--- src/rtl/sha3_pkg.sv ---
// Shared definitions for the sponge front end: packer state encoding and
// the byte/word geometry that the packer and the padder agree on.
package sha3_pkg;

    localparam int WORD_BYTES = 8;
    localparam int BYTE_W     = 8;
    localparam int WORD_W     = WORD_BYTES * BYTE_W;
    localparam int CNT_W      = $clog2(WORD_BYTES);

    typedef enum logic [1:0] {
        FILL       = 2'd0,
        SEND       = 2'd1,
        SEND_EMPTY = 2'd2
    } pack_state_e;

    // Byte placed in its lane of an otherwise zero word.
    function automatic logic [WORD_W-1:0] place_byte(input logic [BYTE_W-1:0] b,
                                                     input logic [CNT_W-1:0]  lane);
        return {{(WORD_W-BYTE_W){1'b0}}, b} << {lane, 3'b000};
    endfunction

endpackage

--- src/rtl/byte_lane_reg.sv ---
// Eight byte lanes assembling one packed word; per-lane write enable,
// synchronous clear with priority over writes.
module byte_lane_reg
    import sha3_pkg::*;
(
    input  logic                  clk,
    input  logic                  reset,
    input  logic                  clr,
    input  logic [WORD_BYTES-1:0] wr_en,
    input  logic [BYTE_W-1:0]     wr_data,
    output logic [WORD_W-1:0]     lanes
);

    logic [WORD_W-1:0] lanes_q, lanes_d;

    // NOTE: every variable assigned in always_comb gets a default first, so no latch is inferred.
    always_comb begin
        lanes_d = lanes_q;
        if (clr) begin
            lanes_d = '0;
        end else begin
            for (int k = 0; k < WORD_BYTES; k++) begin
                if (wr_en[k]) lanes_d[k*BYTE_W +: BYTE_W] = wr_data;
            end
        end
    end

    // NOTE: the lanes are reset because unwritten lanes of a final word must read as zero.
    always_ff @(posedge clk or negedge reset) begin
        if (!reset) lanes_q <= '0;
        else        lanes_q <= lanes_d;
    end

    assign lanes = lanes_q;

endmodule

--- src/rtl/byte_packer.sv ---
// Packs an 8-bit message stream into 64-bit words for the padder.
// Optional message-length counter: define BYTE_PACKER_LEN_COUNT_EN.
module byte_packer
    import sha3_pkg::*;
#(
    parameter int LEN_W = 32
) (
    input  logic              clk,
    input  logic              reset,
    input  logic [BYTE_W-1:0] byte_in,
    input  logic              byte_valid,
    input  logic              byte_last,
    output logic              byte_ready,
    output logic [WORD_W-1:0] out,
    output logic              out_ready,
    output logic              is_last,
    output logic [2:0]        byte_num,
    input  logic              ack
`ifdef BYTE_PACKER_LEN_COUNT_EN
    ,
    output logic [LEN_W-1:0]  msg_len
`endif
);

    pack_state_e       state_q, state_d;
    logic [CNT_W-1:0]  cnt_q, cnt_d;
    logic [WORD_W-1:0] out_q, out_d;
    logic              out_ready_q, out_ready_d;
    logic              is_last_q, is_last_d;
    logic [2:0]        byte_num_q, byte_num_d;
    logic              byte_ready_q, byte_ready_d;

    logic [WORD_W-1:0]     lanes;
    logic [WORD_W-1:0]     merged;
    logic [WORD_BYTES-1:0] lane_wr;
    logic                  lane_clr;
    logic                  xfer;

    assign xfer   = byte_ready_q & (byte_valid | byte_last);
    assign merged = byte_valid ? (lanes | place_byte(byte_in, cnt_q)) : lanes;

    byte_lane_reg u_lanes (
        .clk     (clk),
        .reset   (reset),
        .clr     (lane_clr),
        .wr_en   (lane_wr),
        .wr_data (byte_in),
        .lanes   (lanes)
    );

    always_comb begin
        state_d      = state_q;
        cnt_d        = cnt_q;
        out_d        = out_q;
        out_ready_d  = out_ready_q;
        is_last_d    = is_last_q;
        byte_num_d   = byte_num_q;
        byte_ready_d = byte_ready_q;
        lane_wr      = '0;
        lane_clr     = 1'b0;

        case (state_q)
            FILL: begin
                // byte_ready is registered, so it rises one edge after reset release.
                byte_ready_d = 1'b1;
                if (xfer) begin
                    if (byte_valid && !byte_last && cnt_q != CNT_W'(WORD_BYTES-1)) begin
                        lane_wr[cnt_q] = 1'b1;
                        cnt_d          = cnt_q + 1'b1;
                    end else begin
                        // Word complete: either 8 bytes gathered or the message ended.
                        out_d        = merged;
                        out_ready_d  = 1'b1;
                        byte_ready_d = 1'b0;
                        lane_clr     = 1'b1;
                        cnt_d        = '0;
                        state_d      = SEND;
                        is_last_d    = 1'b0;
                        byte_num_d   = '0;
                        if (byte_last) begin
                            if (byte_valid && cnt_q == CNT_W'(WORD_BYTES-1)) begin
                                state_d = SEND_EMPTY;
                            end else begin
                                is_last_d  = 1'b1;
                                byte_num_d = byte_valid ? cnt_q + 1'b1 : cnt_q;
                            end
                        end
                    end
                end
            end
            SEND: begin
                byte_ready_d = 1'b0;
                if (ack) begin
                    out_d        = '0;
                    out_ready_d  = 1'b0;
                    is_last_d    = 1'b0;
                    byte_num_d   = '0;
                    cnt_d        = '0;
                    byte_ready_d = 1'b1;
                    state_d      = FILL;
                end
            end
            SEND_EMPTY: begin
                byte_ready_d = 1'b0;
                if (ack) begin
                    out_d      = '0;
                    is_last_d  = 1'b1;
                    byte_num_d = '0;
                    state_d    = SEND;
                end
            end
            default: begin
                out_ready_d  = 1'b0;
                byte_ready_d = 1'b0;
                state_d      = FILL;
            end
        endcase
    end

    // NOTE: sequential state uses non-blocking assignments so all flops update together.
    always_ff @(posedge clk or negedge reset) begin
        if (!reset) begin
            state_q      <= FILL;
            cnt_q        <= '0;
            out_q        <= '0;
            out_ready_q  <= 1'b0;
            is_last_q    <= 1'b0;
            byte_num_q   <= '0;
            byte_ready_q <= 1'b0;
        end else begin
            state_q      <= state_d;
            cnt_q        <= cnt_d;
            out_q        <= out_d;
            out_ready_q  <= out_ready_d;
            is_last_q    <= is_last_d;
            byte_num_q   <= byte_num_d;
            byte_ready_q <= byte_ready_d;
        end
    end

    assign byte_ready = byte_ready_q;
    assign out        = out_q;
    assign out_ready  = out_ready_q;
    assign is_last    = is_last_q;
    assign byte_num   = byte_num_q;

`ifdef BYTE_PACKER_LEN_COUNT_EN
    logic [LEN_W-1:0] msg_len_q, msg_len_d;
    logic             new_msg_q, new_msg_d;

    // The count freezes after byte_last and reloads on the next message's first transfer.
    always_comb begin
        msg_len_d = msg_len_q;
        new_msg_d = new_msg_q;
        if (xfer) begin
            new_msg_d = byte_last;
            if (new_msg_q) begin
                msg_len_d = byte_valid ? LEN_W'(1) : '0;
            end else if (byte_valid && msg_len_q != '1) begin
                msg_len_d = msg_len_q + 1'b1;
            end
        end
    end

    always_ff @(posedge clk or negedge reset) begin
        if (!reset) begin
            msg_len_q <= '0;
            new_msg_q <= 1'b1;
        end else begin
            msg_len_q <= msg_len_d;
            new_msg_q <= new_msg_d;
        end
    end

    assign msg_len = msg_len_q;
`endif

endmodule
--- config.mk ---
export PLATFORM = ihp-sg13g2
export DESIGN_NAME = byte_packer
export DESIGN_NICKNAME = d
export VERILOG_FILES = /design/src/rtl/sha3_pkg.sv /design/src/rtl/byte_lane_reg.sv /design/src/rtl/byte_packer.sv
export SDC_FILE = /design/constraint.sdc
export NUM_CORES = 1
export LEC_CHECK = 0
export ABC_AREA = 1
export BUFFER_PORTS_ARGS = -buffer_cell sg13g2_buf_2
export CAP_MARGIN = 20
export CORE_MARGIN = 18
export CORE_UTILIZATION = 63
export CTS_BUF_LIST = sg13g2_buf_4 sg13g2_buf_8
export DETAILED_ROUTE_END_ITERATION = 16
export PLACE_DENSITY = 0.94
export SETUP_SLACK_MARGIN = 0.2
export SLEW_MARGIN = 20
export SYNTH_ARGS = -nofsm -noshare
export SYNTH_HDL_FRONTEND = slang
export SYNTH_SLANG_ARGS = --single-unit
--- constraint.sdc ---
create_clock -name clk -period 2.4 [get_ports clk]
set_input_delay 0.6 -clock clk [delete_from_list [all_inputs] [get_ports clk]]
set_output_delay 0.6 -clock clk [all_outputs]
set_load 0.1 [all_outputs]
==> impl_metrics.toml <==
[run_status]
run_status = "finished with violations"
violations = "fanout limit"

[sta]
fmax_mhz = 545
timing_hold_violations_final = 0
final_max_slew_viol_count = 0
slew_headroom = 0.859
worst_pin_slew_ns = 0.352
timing.final.crit_share = 0.764
timing.hold.ws_ns = 0.277
post-route-worst-setup-slack_ns = 0.565
finalWorstPathRequiredPeriod_ns = 1.83
drv_fanout = 1
setup_viol_count_final = 0
skew_ns = 0.00762
rsz_0062_raised_after_global_routing = "no"
setup_tns_final_ns = 0

[die]
ioPinCount = 83
die_area_mm2 = 0.0296
die_height_um = 172
well_tap_count = 0
start_util = 0.650
core_area_mm2 = 0.0179
floorplan.die.width_um = 172
placementRows = 35

[setup_path]
data_required_time_of_the_worst_path_ns = 2.69
worst-setup-path-type = "reg2reg"
timing.critical_path.slowest_cell_delay_ns = 0.32
critical_path.endpoint_type = "register"
critical_path.cell_chain = "nand3_1, nand2_2, inv_2, nor2_2, buf_1, buf_1, buf_1, buf_1, o21ai_1, o21ai_1"
critical-path-slowest-cell = "sg13g2_dfrbpq_1"
worst_path_most_repeated_cell = "sg13g2_buf_1"
worstPathMaxFanout = 8
critPathBufInv = 5
cp_data_arrival_time_ns = 2.13
start_kind = "register"
crit_family = "buffers and inverters"

[clock_tree]
cts_buffers = 49
postCtsSetupBuffers = 0
cts_repair_resize_count = 0
cts.clk_slew.worst_paths_ns = 0.04
clock_root_buffer = "sg13g2_buf_4"
tritoncts_clock_tree = "built"
cts-htree-levels = 5
cts_hold_buffers = 0
clk_latency_ns = 0.43
ctsLongestPathBuffers = 3
numClockSinks = 139

[cells_and_area]
n_antenna_cell = 0
layout.cells.most_common_list = "172 x sg13g2_nand2_1, 146 x sg13g2_o21ai_1, 139 x sg13g2_dfrbpq_1"
final_util = 0.747
finish.instance_area_mm2 = 0.0134
layout_commonest_cell = "sg13g2_nand2_1"
design.final.nets = 912
syn_to_final_growth_pct = 14.9
drive_above_1_share = 0.206
layout.cells.non_filler = 908

[placement]
dp.cells = 848
place_congestion = 0.493
detailedPlace.worstSlack_ns = 0.331
final_hpwl_from_detailed_placement_um = 17900
place_area_mm2 = 0.0125
numPortBuffers = 82

[pwr]
power_leakage_nw = 375
p_total_mw = 8.06
vdd_drop_max_uv = 11400
power.density_cell_area_mw_per_mm2 = 602

[synth]
synth.ff_latch_count = 139
postSynth.topFlopCell = "sg13g2_dfrbpq_1"
yosysWarnings = 1
yosysUniqueCellTypes = 24
syn_inst = 728
synth.avg_cell_area_um2 = 16.0
synth_area_mm2 = 0.0116
synth_fp_nets = 741
synth_seq_area_share = 0.585

[worst_hold_path]
hold_path_class = "reg2reg"

[drt]
finalWirelength_um = 23800
num_vias = 5652
first_iter_violations = 462
detail_route.wirelength.metal2_um = 12500
dr.pass1.iters = 4
drt-vias-per-instance = 6.22
metal4WireLength_um = 1540
metal3WireLength_um = 9700
residual_drc_count = 0
avgRoutedWirePerCell_um = 26.2
detail-route-antenna-nets = 0

[grt]
groute.usage.overall = 0.111
grt_overflow_total = 0
initial_antenna_violation_count = 0
largest_net_degree_at_the_start_of_global_routing = 17
grt_first_pass_wirelength_um = 37500
first_global_vias = 5578

[run]
max_cap_violations = 0
==> worst paths after layout <==
path / from / end / cells past startpoint / slack [ns]
min in group asynchronous: reset / u_lanes.lanes[15] / 1 / 0.42
worst max-delay path: cnt_q[0] / out[10] / 10 / 0.57
worst max register to register: cnt_q[0] / out[10] / 10 / 0.57
worst min register to register: u_lanes.lanes[58] / u_lanes.lanes[58] / 1 / 0.28
worst min-delay path: u_lanes.lanes[58] / u_lanes.lanes[58] / 1 / 0.28
max in group asynchronous: reset / u_lanes.lanes[7] / 4 / 1.27
==> routing by layer <==
metal / GRT usage / vias up / share of wire
Metal5: 0 / - / 0.0024
Metal4: 0.00571 / 7 / 0.065
Metal3: 0.158 / 256 / 0.41
Metal2: 0.297 / 2645 / 0.52
Metal1: - / 2744 / -
==> logic make-up after synthesis <==
logic type | Yosys count | synth area share
simple gates | 273 | 0.186
buf+inv | 141 | 0.0912
compound gates | 175 | 0.138
flops | 139 | 0.585
==> state kept, by name, indices dropped and copies added (netlist names) <==
register / count
byte_num: 3
byte_ready: 1
cnt_q: 3
is_last: 1
out: 64
out_ready: 1
state_q: 2
u_lanes.lanes: 64
==> report_power, final <==
group	switching [mW]	total, mW	internal, mW
registers	0.162	4.06	3.90
logic	1.85	2.33	0.482
clock network	0.659	1.66	1.00
==> worst register-to-register path, stage delays in order, from the launching register on <==
cell and delay (ns):
sg13g2_dfrbpq_1 0.32, sg13g2_nand3_1 0.17, sg13g2_nand2_2 0.07, sg13g2_inv_2 0.07, sg13g2_nor2_2 0.19, sg13g2_buf_1 0.22
sg13g2_buf_1 0.19, sg13g2_buf_1 0.14, sg13g2_buf_1 0.19, sg13g2_o21ai_1 0.09, sg13g2_o21ai_1 0.05
==> cells in the mapped netlist, types with 3 or more instances <==
master	instances	area, µm²
sg13g2_nand3_1	6	54.4
sg13g2_a21oi_1	25	227
sg13g2_buf_1	4	29.0
sg13g2_inv_2	8	58.1
sg13g2_nand2_1	172	1250
sg13g2_nor3_2	3	49.0
sg13g2_dfrbpq_1	139	6810
sg13g2_nand2_2	17	185
sg13g2_buf_8	8	189
sg13g2_o21ai_1	146	1320
sg13g2_buf_4	3	43.5
sg13g2_nor2_2	17	185
sg13g2_nor2b_1	8	72.6
sg13g2_inv_1	104	566
sg13g2_nor2_1	46	334
sg13g2_buf_2	10	90.7
==> final cells by class <==
| type | count | area, µm² |
|---|---|---|
| timing repair buffer | 146 | 1220 |
| clock inverter | 11 | 59.9 |
| fill | 731 | 4530 |
| inverter | 115 | 664 |
| multi-input combinational | 448 | 3770 |
| clock buffer | 49 | 856 |
| sequential | 139 | 6810 |
Power figures use the tool's default switching activity.
